`config.mk`:
```
export PLATFORM = ihp-sg13g2
export DESIGN_NAME = jtag_tap_controller_flat
export DESIGN_NICKNAME = d
export VERILOG_FILES = /design/src/rtl/jtag_tap_controller_if.sv /design/src/rtl/jtag_tap_controller.sv /design/src/flat_wrapper.sv
export SDC_FILE = /design/constraint.sdc
export NUM_CORES = 1
export LEC_CHECK = 0
export ABC_AREA = 1
export ABC_CLOCK_PERIOD_IN_PS = 1100
export BUFFER_PORTS_ARGS = -buffer_cell sg13g2_buf_2
export CAP_MARGIN = 20
export CORE_AREA = 20 20 83 86
export CTS_CLUSTER_DIAMETER = 200
export DETAILED_ROUTE_END_ITERATION = 6
export DIE_AREA = 0 0 103 106
export PLACE_DENSITY = 0.7
export SETUP_SLACK_MARGIN = 0.05
export SYNTH_ARGS = -nofsm -noshare
export SYNTH_HDL_FRONTEND = slang
export SYNTH_SLANG_ARGS = --single-unit
```
`constraint.sdc`:
```
create_clock -name TCK -period 1.1 [get_ports TCK]
set_input_delay 0.165 -clock TCK [delete_from_list [all_inputs] [get_ports TCK]]
set_output_delay 0.165 -clock TCK [all_outputs]
set_load 0.03 [all_outputs]
```
`src/rtl/jtag_tap_controller_if.sv`:
```
// TAP serial, boundary-scan strobe and debug signals between a JTAG TAP controller and its environment.
// Carries no state of its own. The master side drives TMS/TDI/BSR_TDO, and the slave (TAP) side drives everything else.
interface jtag_tap_controller_if;
    logic       TMS;
    logic       TDI;
    logic       BSR_TDO;
    logic       ShiftDR;
    logic       ClockDR;
    logic       UpdateDR;
    logic       Mode;
    logic       TDO;
    logic       TDO_EN;
    logic [3:0] STATE;

    modport master (
        output TMS, TDI, BSR_TDO,
        input  ShiftDR, ClockDR, UpdateDR, Mode, TDO, TDO_EN, STATE
    );

    modport slave (
        input  TMS, TDI, BSR_TDO,
        output ShiftDR, ClockDR, UpdateDR, Mode, TDO, TDO_EN, STATE
    );
endinterface

```
`src/rtl/jtag_tap_controller.sv`:
```
// IEEE 1149.1 TAP controller with the EXTEST, SAMPLE/PRELOAD and BYPASS instructions; defining JTAG_IDCODE_EN adds IDCODE.
// Latency: the FSM advances once per TCK, BYPASS adds one TCK of TDI-to-TDO delay, and boundary TDO passes through combinationally.
// Backpressure: none. The TAP follows TMS every cycle, and Pause-DR/IR is the only way to hold a scan.
module jtag_tap_controller #(
    parameter int          IR_WIDTH     = 4,
    parameter logic [31:0] IDCODE_VALUE = 32'h1000_0001
) (
    input  logic                 TCK,
    input  logic                 TRST,
    jtag_tap_controller_if.slave jtag
);

    if (IR_WIDTH < 2 || IDCODE_VALUE[0] != 1'b1) begin : g_param_check
        $error("jtag_tap_controller: IR_WIDTH must be >= 2 and IDCODE_VALUE[0] must be 1");
    end

    typedef enum logic [3:0] {
        TEST_LOGIC_RESET = 4'hF,
        RUN_TEST_IDLE    = 4'hC,
        SELECT_DR        = 4'h7,
        CAPTURE_DR       = 4'h6,
        SHIFT_DR         = 4'h2,
        EXIT1_DR         = 4'h1,
        PAUSE_DR         = 4'h3,
        EXIT2_DR         = 4'h0,
        UPDATE_DR        = 4'h5,
        SELECT_IR        = 4'h4,
        CAPTURE_IR       = 4'hE,
        SHIFT_IR         = 4'hA,
        EXIT1_IR         = 4'h9,
        PAUSE_IR         = 4'hB,
        EXIT2_IR         = 4'h8,
        UPDATE_IR        = 4'hD
    } tap_state_t;

    localparam logic [IR_WIDTH-1:0] IR_EXTEST  = '0;
    localparam logic [IR_WIDTH-1:0] IR_SAMPLE  = IR_WIDTH'(1);
    localparam logic [IR_WIDTH-1:0] IR_BYPASS  = '1;
    localparam logic [IR_WIDTH-1:0] IR_CAPTURE = IR_WIDTH'(1);
`ifdef JTAG_IDCODE_EN
    localparam logic [IR_WIDTH-1:0] IR_IDCODE  = IR_WIDTH'(2);
    localparam logic [IR_WIDTH-1:0] IR_RESET   = IR_IDCODE;
`else
    localparam logic [IR_WIDTH-1:0] IR_RESET   = IR_BYPASS;
`endif

    tap_state_t          state;
    tap_state_t          state_nxt;
    logic [IR_WIDTH-1:0] ir;
    logic [IR_WIDTH-1:0] ir_sr;
    logic                bypass_q;
    logic                go_reset;
    logic                bnd_sel;
`ifdef JTAG_IDCODE_EN
    logic                id_sel;
    logic [31:0]         idcode_sr;
`endif

    always_ff @(posedge TCK) begin
        if (TRST) state <= TEST_LOGIC_RESET;
        else      state <= state_nxt;
    end

    always_comb begin
        state_nxt = state;
        case (state)
            TEST_LOGIC_RESET: state_nxt = jtag.TMS ? TEST_LOGIC_RESET : RUN_TEST_IDLE;
            RUN_TEST_IDLE:    state_nxt = jtag.TMS ? SELECT_DR        : RUN_TEST_IDLE;
            SELECT_DR:        state_nxt = jtag.TMS ? SELECT_IR        : CAPTURE_DR;
            CAPTURE_DR:       state_nxt = jtag.TMS ? EXIT1_DR         : SHIFT_DR;
            SHIFT_DR:         state_nxt = jtag.TMS ? EXIT1_DR         : SHIFT_DR;
            EXIT1_DR:         state_nxt = jtag.TMS ? UPDATE_DR        : PAUSE_DR;
            PAUSE_DR:         state_nxt = jtag.TMS ? EXIT2_DR         : PAUSE_DR;
            EXIT2_DR:         state_nxt = jtag.TMS ? UPDATE_DR        : SHIFT_DR;
            UPDATE_DR:        state_nxt = jtag.TMS ? SELECT_DR        : RUN_TEST_IDLE;
            SELECT_IR:        state_nxt = jtag.TMS ? TEST_LOGIC_RESET : CAPTURE_IR;
            CAPTURE_IR:       state_nxt = jtag.TMS ? EXIT1_IR         : SHIFT_IR;
            SHIFT_IR:         state_nxt = jtag.TMS ? EXIT1_IR         : SHIFT_IR;
            EXIT1_IR:         state_nxt = jtag.TMS ? UPDATE_IR        : PAUSE_IR;
            PAUSE_IR:         state_nxt = jtag.TMS ? EXIT2_IR         : PAUSE_IR;
            EXIT2_IR:         state_nxt = jtag.TMS ? UPDATE_IR        : SHIFT_IR;
            UPDATE_IR:        state_nxt = jtag.TMS ? SELECT_DR        : RUN_TEST_IDLE;
        endcase
    end

    // Clearing on entry into Test-Logic-Reset, rather than one cycle later, makes a TMS-driven
    // reset look identical to TRST on the very first Test-Logic-Reset cycle.
    assign go_reset = TRST || (state_nxt == TEST_LOGIC_RESET);
    assign bnd_sel  = (ir == IR_EXTEST) || (ir == IR_SAMPLE);

    always_ff @(posedge TCK) begin
        if (go_reset) begin
            ir    <= IR_RESET;
            ir_sr <= '0;
        end else begin
            if (state == UPDATE_IR) ir <= ir_sr;
            if (state == CAPTURE_IR)    ir_sr <= IR_CAPTURE;
            else if (state == SHIFT_IR) ir_sr <= {jtag.TDI, ir_sr[IR_WIDTH-1:1]};
        end
    end

    always_ff @(posedge TCK) begin
        if (go_reset || state == CAPTURE_DR) bypass_q <= 1'b0;
        else if (state == SHIFT_DR)          bypass_q <= jtag.TDI;
    end

`ifdef JTAG_IDCODE_EN
    assign id_sel = (ir == IR_IDCODE);

    always_ff @(posedge TCK) begin
        if (go_reset)                            idcode_sr <= '0;
        else if (id_sel && state == CAPTURE_DR)  idcode_sr <= IDCODE_VALUE;
        else if (id_sel && state == SHIFT_DR)    idcode_sr <= {jtag.TDI, idcode_sr[31:1]};
    end
`endif

    always_comb begin
        jtag.ShiftDR  = 1'b0;
        jtag.ClockDR  = 1'b0;
        jtag.UpdateDR = 1'b0;
        jtag.TDO      = 1'b0;
        jtag.STATE    = state;
        jtag.Mode     = (ir == IR_EXTEST);
        jtag.TDO_EN   = (state == SHIFT_DR) || (state == SHIFT_IR);
        if (bnd_sel) begin
            jtag.ShiftDR  = (state == SHIFT_DR);
            jtag.ClockDR  = (state == CAPTURE_DR) || (state == SHIFT_DR);
            jtag.UpdateDR = (state == UPDATE_DR);
        end
        if (state == SHIFT_IR) begin
            jtag.TDO = ir_sr[0];
        end else if (state == SHIFT_DR) begin
            if (bnd_sel)     jtag.TDO = jtag.BSR_TDO;
`ifdef JTAG_IDCODE_EN
            else if (id_sel) jtag.TDO = idcode_sr[0];
`endif
            else             jtag.TDO = bypass_q;
        end
    end

endmodule
```
`src/flat_wrapper.sv`:
```
// flat-port wrapper written by rule: the top's interface ports become plain ports
module jtag_tap_controller_flat 
#(
    parameter int          IR_WIDTH     = 4,
    parameter logic [31:0] IDCODE_VALUE = 32'h1000_0001
)
  (TCK, TRST, jtag_TMS, jtag_TDI, jtag_BSR_TDO, jtag_ShiftDR, jtag_ClockDR, jtag_UpdateDR, jtag_Mode, jtag_TDO, jtag_TDO_EN, jtag_STATE);
  jtag_tap_controller_if jtag_i ();
  input  logic TCK;
  input  logic TRST;
  input wire logic [$bits(jtag_i.TMS)-1:0] jtag_TMS;
  input wire logic [$bits(jtag_i.TDI)-1:0] jtag_TDI;
  input wire logic [$bits(jtag_i.BSR_TDO)-1:0] jtag_BSR_TDO;
  output wire logic [$bits(jtag_i.ShiftDR)-1:0] jtag_ShiftDR;
  output wire logic [$bits(jtag_i.ClockDR)-1:0] jtag_ClockDR;
  output wire logic [$bits(jtag_i.UpdateDR)-1:0] jtag_UpdateDR;
  output wire logic [$bits(jtag_i.Mode)-1:0] jtag_Mode;
  output wire logic [$bits(jtag_i.TDO)-1:0] jtag_TDO;
  output wire logic [$bits(jtag_i.TDO_EN)-1:0] jtag_TDO_EN;
  output wire logic [$bits(jtag_i.STATE)-1:0] jtag_STATE;
  assign jtag_i.TMS = jtag_TMS;
  assign jtag_i.TDI = jtag_TDI;
  assign jtag_i.BSR_TDO = jtag_BSR_TDO;
  assign jtag_ShiftDR = jtag_i.ShiftDR;
  assign jtag_ClockDR = jtag_i.ClockDR;
  assign jtag_UpdateDR = jtag_i.UpdateDR;
  assign jtag_Mode = jtag_i.Mode;
  assign jtag_TDO = jtag_i.TDO;
  assign jtag_TDO_EN = jtag_i.TDO_EN;
  assign jtag_STATE = jtag_i.STATE;
  jtag_tap_controller #(.IR_WIDTH(IR_WIDTH), .IDCODE_VALUE(IDCODE_VALUE)) u_core (.TCK(TCK), .TRST(TRST), .jtag(jtag_i));
endmodule
```
==> metrics.txt, run 1 <==
failing checks negative setup slack; Hold/Removal Path Class in2reg; Worst path max stage delay roughly 0.25 ns; share of layout cells above drive strength 1 51.79%; Reg clk slew, reported paths about 0.090 ns; tapcell count 0; Die X ~100 um; via count roughly 930; drt initial violations 100; area grow syn2layout 47.07%; max_cap viols 0; post-synthesis area per instance 14.03 um2; clock share of power ~8.4%; prevailing post-synth register cell dfrbpq_1; Fillers 204; Die Area 10,920 um2; Cell variety after synth 21; Tmin final 1.165 ns; Slew Limit Fails 0; Initial Util between 40 and 50%; grt total ovfl 0; Metal2 wire length just under 2000 um; WL final 3659 um; H-tree lvl count 1; latest clock arrival within the worst-skew pair 0.18 ns; die height 106 um; router iterations before antenna repair 4; antenna violations before repair 0; VDD IR-drop max 9.904 mV; Nets ~170; Mapped Area 1515 um2; crit path max fanout 6; Clock Tree Buf Depth 2; remaining routing DRC violations 0; top layer in use Metal4; Setup WS pre-CTS 0.004798 ns; WS Path Type reg2reg; clock tree from TritonCTS built; CP max stage cell dfrbpq_2; IO Port Bufs 14; WP data arrival 1.22 ns; DR vias/cell 5.542; Final Skew 0.01318 ns; Post-synth top cells nand2_1, dfrbpq_1, a21oi_1, inv_1, nor2_1; Final Hold Fails 0; Rows 16; Pint 1.261 mW; most common cell in the netlist nand2_1; final setup fails 7; clock sinks 13; vias in the first global route roughly 850; Reg power frac 43.5%; Sw Pwr 0.7228 mW; RSZ-0062 raised after global routing yes; Yosys top cell by area dfrbpq_1; status finished with violations; WL Metal4 between 300 and 400 um; Worst Tran Pin Value about 0.24 ns; fin crit share 105.9%; RePlAce Congestion 0.4938; CTS Buf Count 3; crit-path cells buf_8, nor2_2, inv_2, a21oi_2, nor2_2, nand2_2, nand2_2, nor2b_2, inv_4, nand2_2; Metal3 routed WL 1370 um; IO Count 15; Hold Worst Slack 0.2026 ns; Ant. Diodes 0; crit start category register; placed cell count 137; largest cells by area after synthesis dfrbpq_1, nand2_1, a21oi_1; Worst Path Required 1.16 ns; cells after synthesis 108; global-route wire length before repair 4917 um; cell mode on critical path nand2_2; sequential element share of the synthesized area 42.04%; post-synth top area share 42.04%; Core ar. 3774 um2; Tot GR Track Use 4.133%; Setup crit end kind register; max-fanout violation count 0; Switching Fraction 36.44%; Ys Warns 1; fmax 858.1 MHz; final core utilization 59.04%; WL per Instance 21.78 um; Slew HR between 90% and 100%; Power Density 890.2 nW/um2; maximum number of pins on one net before global-route repair 9; Leak Pwr 112.9 nW; Yosys reg bits 13; DP HPWL 2146 um; Clk Tree Root Cell buf_2; Final Non-Filler Cells about 170; Comb pwr share 48.1%; PnR worst setup slack -0.06530 ns; Routed Antenna Nets 0
[routing by layer]
layer   GRT usage, %  vias up
Metal1             -      461
Metal2         11.68      424
Metal3         5.760       46
Metal4             0        0
Metal5             0        -
[path summary, 6_finish.rpt]
check | to | depth (start not counted) | from | slack [ns]
worst max register to register | u_core.ir[1] | 10 | u_core.jtag.STATE[2] | -0.07
worst max-delay path | u_core.ir[1] | 10 | u_core.jtag.STATE[2] | -0.07
worst min-delay path | u_core.jtag.STATE[2] | 3 | TRST | 0.20
worst min register to register | u_core.ir_sr[0] | 2 | u_core.ir_sr[0] | 0.34
[placed cells by master (no fill, tap or decap), types with 5 or more instances in the layout]
| cell type | Yosys | final |
|---|---|---|
| buf_1 | 0 | 23 |
| nand2_2 | 9 | 18 |
| buf_2 | 0 | 16 |
| nor2_2 | 7 | 13 |
| tiehi | 1 | 13 |
| a21oi_1 | 12 | 9 |
| buf_8 | 0 | 9 |
| dfrbpq_1 | 13 | 9 |
| inv_2 | 2 | 8 |
| nand2_1 | 16 | 7 |
| nor3_2 | 3 | 7 |
| inv_1 | 11 | 5 |
| nor2b_1 | 7 | 5 |
| a21oi_2 | 2 | 5 |
[repair_timing]
item | 4_1_cts | 5_1_grt
endpoints found under the setup margin | 14 | 14
resized for setup | 11 | 43
setup buffers | 15 | 14
pin swaps | 2 | 12
hold endpoints to repair | 0 | 0
gates cloned | 0 | 0
hold buffers | 0 | 0
[power by group through the flow]
stage	combinational, mW	sequential, mW	clock [mW]
2_1_floorplan	0.454	0.901	0
3_3_place_gp	0.576	0.878	0
5_1_grt	1.03	0.871	0.189
3_5_place_dp	0.575	0.882	0
6_report	0.953	0.863	0.167
4_1_cts	0.700	0.839	0.169
[layout make-up]
class / instances / area [um2] / area share [%]
Clock buffer: 3 / 27.22 / 1.222
Clock inverter: 1 / 5.443 / 0.2443
Inverter: 15 / 112.5 / 5.049
Multi-Input combinational cell: 78 / 847.3 / 38.03
Sequential cell: 13 / 644.1 / 28.91
Tie cell: 13 / 94.35 / 4.235
Timing Repair Buffer: 45 / 497.1 / 22.31
[registers in the layout, indices dropped and copies added (netlist names)]
register / count
u_core.bypass_q: 1
u_core.ir: 4
u_core.ir_sr: 4
u_core.jtag.STATE: 4
[critical path: cells and delay by family, from the launching register on]
kind	cells	cell delay [ns]
buffers and inverters	3	0.24
and+or+nand+nor	6	0.46
AOI/OAI and AO/OA	1	0.09
DFF	1	0.25
[through the flow]
step | total power [mW] | area (um2) | setup TNS, ns
after global routing | 2.086 | 2228 | -1.175
after global placement | 1.454 | 1716 | 0
after floorplan | 1.355 | 1604 | -0.003455
after CTS | 1.708 | 1907 | -0.03480
after detailed placement | 1.457 | 1716 | 0
final | 1.983 | 2228 | -0.2787
[kinds of logic after synthesis]
logic type	count (synthesis)	share of synthesized area, %
other	1	0.4791
DFF	13	42.04
buffers and inverters	16	9.342
and+or+nand+nor	62	37.73
AOI/OAI and AO/OA	16	10.42
Power figures use the tool's default switching activity.
==> run 2: changes to the inputs <==
- ABC_CLOCK_PERIOD_IN_PS: 1100 -> 1500
- clock period: 1.1 -> 1.5 ns (I/O delays scaled with it)
==> run 2 against run 1 <==
Net effect:
- the flow now finishes without violations
- sequential share of layout area is 7.6 points higher
- register-to-register slack better by 0.46 ns
- global-route usage is 0.47 points lower
- clock power fell by 32%
- setup slack better by 0.26 ns
- via count fell by 23%
- largest cell class unchanged
==> metrics.txt, run 2 (synthesis gave the netlist of run 1 again) <==
status finished clean; router iterations before antenna repair 4 (unchanged); Nets 147 (-16%); Die X 103 um (unchanged); WP data arrival 1.08 ns (-0.14 ns); grt total ovfl 0 (unchanged); WL final 2701 um (-26%); DR vias/cell 5.057 (-8.8%); Fillers 245 (+20%); CTS Buf Count 3 (unchanged); crit path max fanout 8 (+2); latest clock arrival within the worst-skew pair 0.17 ns (about the same); Tot Pwr 1.182 mW (-40%); Clk Tree Root Cell buf_2; Tot GR Track Use 3.661% (-0.47 points); max_cap viols 0 (unchanged); final setup fails 0 (-7); WP buf/inv 3 (unchanged); Die Area 10,920 um2 (unchanged); Worst path depth 6 (-4); VDD IR-drop max 5.464 mV (-45%); Worst path max stage delay 0.27 ns (+0.02 ns); vias in the first global route 750 (-11%); CP max stage cell dfrbpq_1; Slew Limit Fails 0 (unchanged); Hold/Removal Path Class in2reg; maximum number of pins on one net before global-route repair 9 (unchanged); crit start category register; share of layout cells above drive strength 1 31.21% (-21 points); crit-path cells inv_1, nand2_1, nor2_1, inv_1, o21ai_1, buf_2; DP HPWL 2248 um (+4.8%); Reg area 638.7 um2 (-0.85%); die height 106 um (unchanged); Power Density 676.3 nW/um2 (-24%); Metal2 wire length 1530 um (-22%); Final Hold Fails 0 (unchanged); Setup crit end kind output pin; Metal3 routed WL 1150 um (-16%); Rows 16 (unchanged); Clock Tree Buf Depth 2 (unchanged); Slew HR 90.70% (+0.42 points); Hold Worst Slack 0.2648 ns (+0.06220 ns); Worst Path Required 1.27 ns (+0.11 ns); fin crit share just under 90%; sum of negative setup slack 0 ns (+0.2787 ns); Hold Crit Depth 3 (unchanged); global-route wire length before repair 4392 um (-11%); Leak Pwr 131.1 nW (+16%); RSZ-0062 raised after global routing no; remaining routing DRC violations 0 (unchanged); tapcell count 0 (unchanged); clock sinks 13 (unchanged); RePlAce Congestion 0.4906 (-0.65%); cell mode on critical path inv_1; H-tree lvl count 1 (unchanged); area grow syn2layout 15.33%; IO Port Bufs 14 (unchanged); Ant. Diodes 0 (unchanged); WL per Instance 19.16 um (-12%); Core ar. 3774 um2 (unchanged); Reg clk slew, reported paths 0.08 ns (about the same); drt initial violations 33 (-67%); Hold Buf Count CTS 0 (unchanged); Placed Area 1706 um2 (-0.63%); Tmin final approximately 1.3 ns; IO Count 15 (unchanged); Initial Util 40.14% (unchanged); Worst Tran Pin Value 0.2332 ns (-0.01043 ns); via count 713 (-23%); clock tree from TritonCTS built; WL Metal4 19 um (-94%); cell family with most CP delay buffers and inverters; max-fanout violation count 0 (unchanged); Final Cell Area 1747 um2 (-22%); R2R cell count 11 (+1); most common cell after layout, fill and taps aside buf_2; Routed Antenna Nets 0 (unchanged); Multi-input gate area 729.4 um2 (-14%); Final Skew 0.003033 ns (-0.01014 ns); WS Path Type reg2out; fmax 766.8 MHz; antenna violations before repair 0 (unchanged); highest-count cells in the layout ignoring fill and taps buf_2, nand2_1, tiehi
## run 2: cell types whose count changed in the layout (fill, tap and decap cells not counted), moves of 6 or more
cell | before | now
inv_1 | 5 | 12
buf_8 | 9 | 0
nor2_2 | 13 | 7
nand2_1 | 7 | 16
inv_2 | 8 | 2
buf_1 | 23 | 4
nand2_2 | 18 | 9
nor2_1 | 4 | 10
## run 2: path summary, 6_finish.rpt
kind	from	end	slack, ns
worst max-delay path	u_core.jtag.STATE[3]	jtag_TDO	0.20
worst min-delay path	jtag_TDI	u_core.ir_sr[3]	0.26
worst max register to register	u_core.jtag.STATE[2]	u_core.ir[0]	0.39
worst min register to register	u_core.ir_sr[2]	u_core.ir_sr[1]	0.33
## run 2: final cells by class
cell class / instances / area share, %
sequential: 13 / 36.55
multi-input combinational: 78 / 41.74
inverter: 15 / 5.504
clock inverter: 1 / 0.3115
clock buffer: 3 / 1.558
timing repair buffer: 18 / 8.930
tie: 13 / 5.400
## run 2: per-layer routing
layer / track usage [%] / up-vias / share of wire (%)
Metal1: - / 403 / -
Metal2: 9.931 / 306 / 57
Metal3: 5.398 / 4 / 43
Metal4: 0 / 0 / 0.70
Metal5: 0 / - / 0
## run 2: what timing repair did
action,CTS,global route
setup buffers,0,1
setup endpoints to repair,0,2
endpoints found under the hold margin,0,0
resized for setup,0,1
## run 2: stage by stage
step	std cells	utilization [%]	worst slack, ns
floorplan	120	-	0.3294
global placement	136	45.19	0.3476
detailed placement	136	45.19	0.3082
CTS	140	46.06	0.08564
global route	141	46.30	0.05017
finish	141	46.30	0.1959
## run 2: tightest hold or removal path, delay by kind of cell
kind            cells  cell delay [ns]
buf+inv             1             0.07
compound gates      1             0.07
simple gates        1             0.04
## run 2: power by group
group	internal [mW]	switching, mW
logic	0.152	0.284
registers	0.582	0.0499
clock network	0.0423	0.0707
==> run 3: changes to the inputs <==
- ABC_AREA: 1 -> default
- PLACE_DENSITY: 0.7 -> 0.68
==> run 3 against run 2 <==
Net effect:
- non-clock buffer count did not move
- hold slack lost 0.0023 ns
- setup slack better by 0.018 ns
- sequential power down 21%
- design area shrank 7.5%
- register-to-register slack better by 0.08 ns
- sequential share of layout area increased by 2.8 points
- die area unchanged
- clock power is 6% higher
- cell count shrank 18%
- global-route usage shrank 0.13 points
- combinational power decreased by 64%
- largest cell class unchanged
- largest power group unchanged
- highest routed layer unchanged
==> metrics.txt, run 3 <==
fin crit share 85.72% (-1.2 points); xor and xnor area share after synthesis 0% (unchanged); Reg2Reg Setup Slack 0.47 ns (+0.08 ns); Initial Util 38.22% (-1.9 points); placed cell count 112 (-18%); share of layout cells above drive strength 1 19.83% (-11 points); Worst Tran Pin Value 0.2429 ns (+0.009727 ns); Core ar. 3774 um2 (unchanged); crit-path cells nor3_1, nand2_1, nor3_1, buf_2; Clock Tree Buf Depth 2 (unchanged); Slew HR 90.31% (-0.39 points); crit start category register; vias in the first global route 657 (-12%); FF-to-FF End u_core.ir[1]; most common cell after layout, fill and taps aside buf_2; Hold Crit Depth 3 (unchanged); Hold/Removal Path Class in2reg; Setup crit end kind output pin; hold endpoint u_core.jtag.STATE[0]; most common cell in the netlist dfrbpq_1; via count 639 (-10%); Hold Buf Count CTS 0 (unchanged); Final Skew 0.008012 ns (+0.004979 ns); antenna violations before repair 0 (unchanged); WP buf/inv 1 (-2); Slew Limit Fails 0 (unchanged); Tot Pwr 0.7801 mW (-34%); WL final 2531 um (-6.3%); DP HPWL 1986 um (-12%); Reg clk slew, reported paths 0.09 ns (about the same); tapcell count 0 (unchanged); Final Hold Fails 0 (unchanged); Leak Pwr 136.8 nW (+4.3%); worst r2r src u_core.jtag.STATE[1]; remaining routing DRC violations 0 (unchanged); latest clock arrival within the worst-skew pair 0.18 ns (about the same); RSZ-0062 raised after global routing no; VDD IR-drop max 2.450 mV (-55%); post-synth top area share 44.15% (+2.1 points); CP max stage cell nor3_1; Tmin final 1.286 ns (-0.01831 ns); R2R cell count 4 (-7); IO Port Bufs 14 (unchanged); Ant. Diodes 0 (unchanged); prevailing post-synth register cell dfrbpq_1; WS Path Type reg2out; Worst path max stage delay 0.23 ns (-0.04 ns); final core utilization 42.84% (-3.5 points); Worst Path Required 1.27 ns (about the same); complex-gate fraction of the synthesized area 12.83% (+2.4 points); Tot GR Track Use 3.535% (-0.13 points); Mapped Area 1442 um2 (-4.8%); sum of negative setup slack 0 ns (unchanged); cell mode on critical path nor3_1; Cell variety after synth 25 (+19%); clock tree from TritonCTS built; post-synthesis area per instance 16.77 um2 (+20%); Nets 122 (-17%); cells after synthesis 86 (-20%); IO Count 15 (unchanged); grt total ovfl 0 (unchanged); Final Non-Filler Cells 116 (-18%); combinational family with the most area after synthesis simple AND/OR/NAND/NOR gates; WL per Instance 21.82 um (+14%); Yosys top cell by area dfrbpq_1; highest-count cells in the layout ignoring fill and taps buf_2, dfrbpq_1, tiehi; fmax 777.7 MHz (+1.4%); router iterations before antenna repair 4 (unchanged); post_cts resized 0 (unchanged); area grow syn2layout 12.08%; Yosys reg bits 13 (unchanged); Power Density 482.6 nW/um2 (-29%); Post-synth top cells dfrbpq_1, nor2_1, o21ai_1, and2_1; sequential element share of the synthesized area 44.15% (+2.1 points); WP data arrival 1.06 ns (-0.02 ns); die height 106 um (unchanged); H-tree lvl count 1 (unchanged); final setup fails 0 (unchanged); Post-CTS Setup Bufs 0 (unchanged); Die X 103 um (unchanged); HP Start TRST; crit path max fanout 4 (-4); Rows 16 (unchanged); largest cells by area after synthesis dfrbpq_1, mux2_1, o21ai_1; CTS Buf Count 3 (unchanged); maximum number of pins on one net before global-route repair 9 (unchanged); Clk Tree Root Cell buf_2; global-route wire length before repair 4068 um (-7.4%); drt initial violations 60 (+82%); cell family with most CP delay simple AND/OR/NAND/NOR gates; max-fanout violation count 0 (unchanged); RePlAce Congestion 0.4786 (-2.4%); status finished clean; max_cap viols 0 (unchanged); clock sinks 13 (unchanged); Die Area 10,920 um2 (unchanged); Ys Warns 1 (unchanged); Routed Antenna Nets 0 (unchanged); DR vias/cell 5.509 (+8.9%); simple logic cell fraction of the synthesized area 24.91% (-13 points); post-synthesis mux area share 8.931% (+8.9 points)
==> run 3: cell count changes after synthesis, sizes merged, moves of 3 or more <==
cell,previous run,this run
mux2,0,7
and2,0,7
a221oi,0,3
inv,15,4
nand2b,1,4
a21oi,14,3
nor3,9,5
o21ai,1,8
buf,1,4
nor2,17,8
or2,0,3
nand2,25,5
==> run 3: kinds of logic after synthesis <==
family / after synthesis
and+or+nand+nor: 40
other: 1
DFF: 13
muxes: 7
buffers and inverters: 8
AOI/OAI and AO/OA: 17
==> run 3: layer usage <==
layer / vias up / track usage, % / wire [um]
Metal1: 348 / - / -
Metal2: 286 / 10.53 / 1434
Metal3: 5 / 4.542 / 1053
Metal4: 0 / 0 / 44
Metal5: - / 0 / 0
==> run 3: through the flow <==
stage | instance area [um2] | setup WS (ns) | hold WS [ns]
after CTS | 1617 | 0.1934 | 0.2523
after floorplan | 1530 | 0.1946 | 0.2999
final | 1617 | 0.2142 | 0.2625
after detailed placement | 1584 | 0.4315 | 0.3195
after global routing | 1617 | 0.1121 | 0.2548
after global placement | 1584 | 0.4901 | 0.3166
==> run 3: layout make-up <==
| type | instances | area, um2 |
|---|---|---|
| inverters | 4 | 23.59 |
| clock inverters | 1 | 5.443 |
| fillers | 259 | 2157 |
| tie cells | 13 | 94.35 |
| clock buffers | 3 | 27.22 |
| multi-input cells | 64 | 673.1 |
| repair buffers | 18 | 156.0 |
| flip-flops and latches | 13 | 636.9 |
==> run 3: power by group <==
part	switching, mW	internal (mW)
sequential	0.0198	0.481
clock	0.0777	0.0425
combinational	0.0903	0.0688
==> run 3: how the worst max path moves through the flow <==
stage / to / start / cells past startpoint / slack (ns)
after floorplan: jtag_TDO / u_core.jtag.STATE[0] / 5 / 0.19
after global placement: jtag_ShiftDR / u_core.ir[2] / 4 / 0.49
after detailed placement: jtag_ShiftDR / u_core.ir[2] / 4 / 0.43
after CTS: jtag_ShiftDR / u_core.ir[2] / 4 / 0.19
after global routing: jtag_ShiftDR / u_core.ir[2] / 4 / 0.11
final: jtag_ShiftDR / u_core.ir[2] / 4 / 0.21
==> run 3: tightest hold or removal path: stages <==
cell	delay (ns)
buf_2	0.09
a221oi_1	0.07
inv_1	0.04
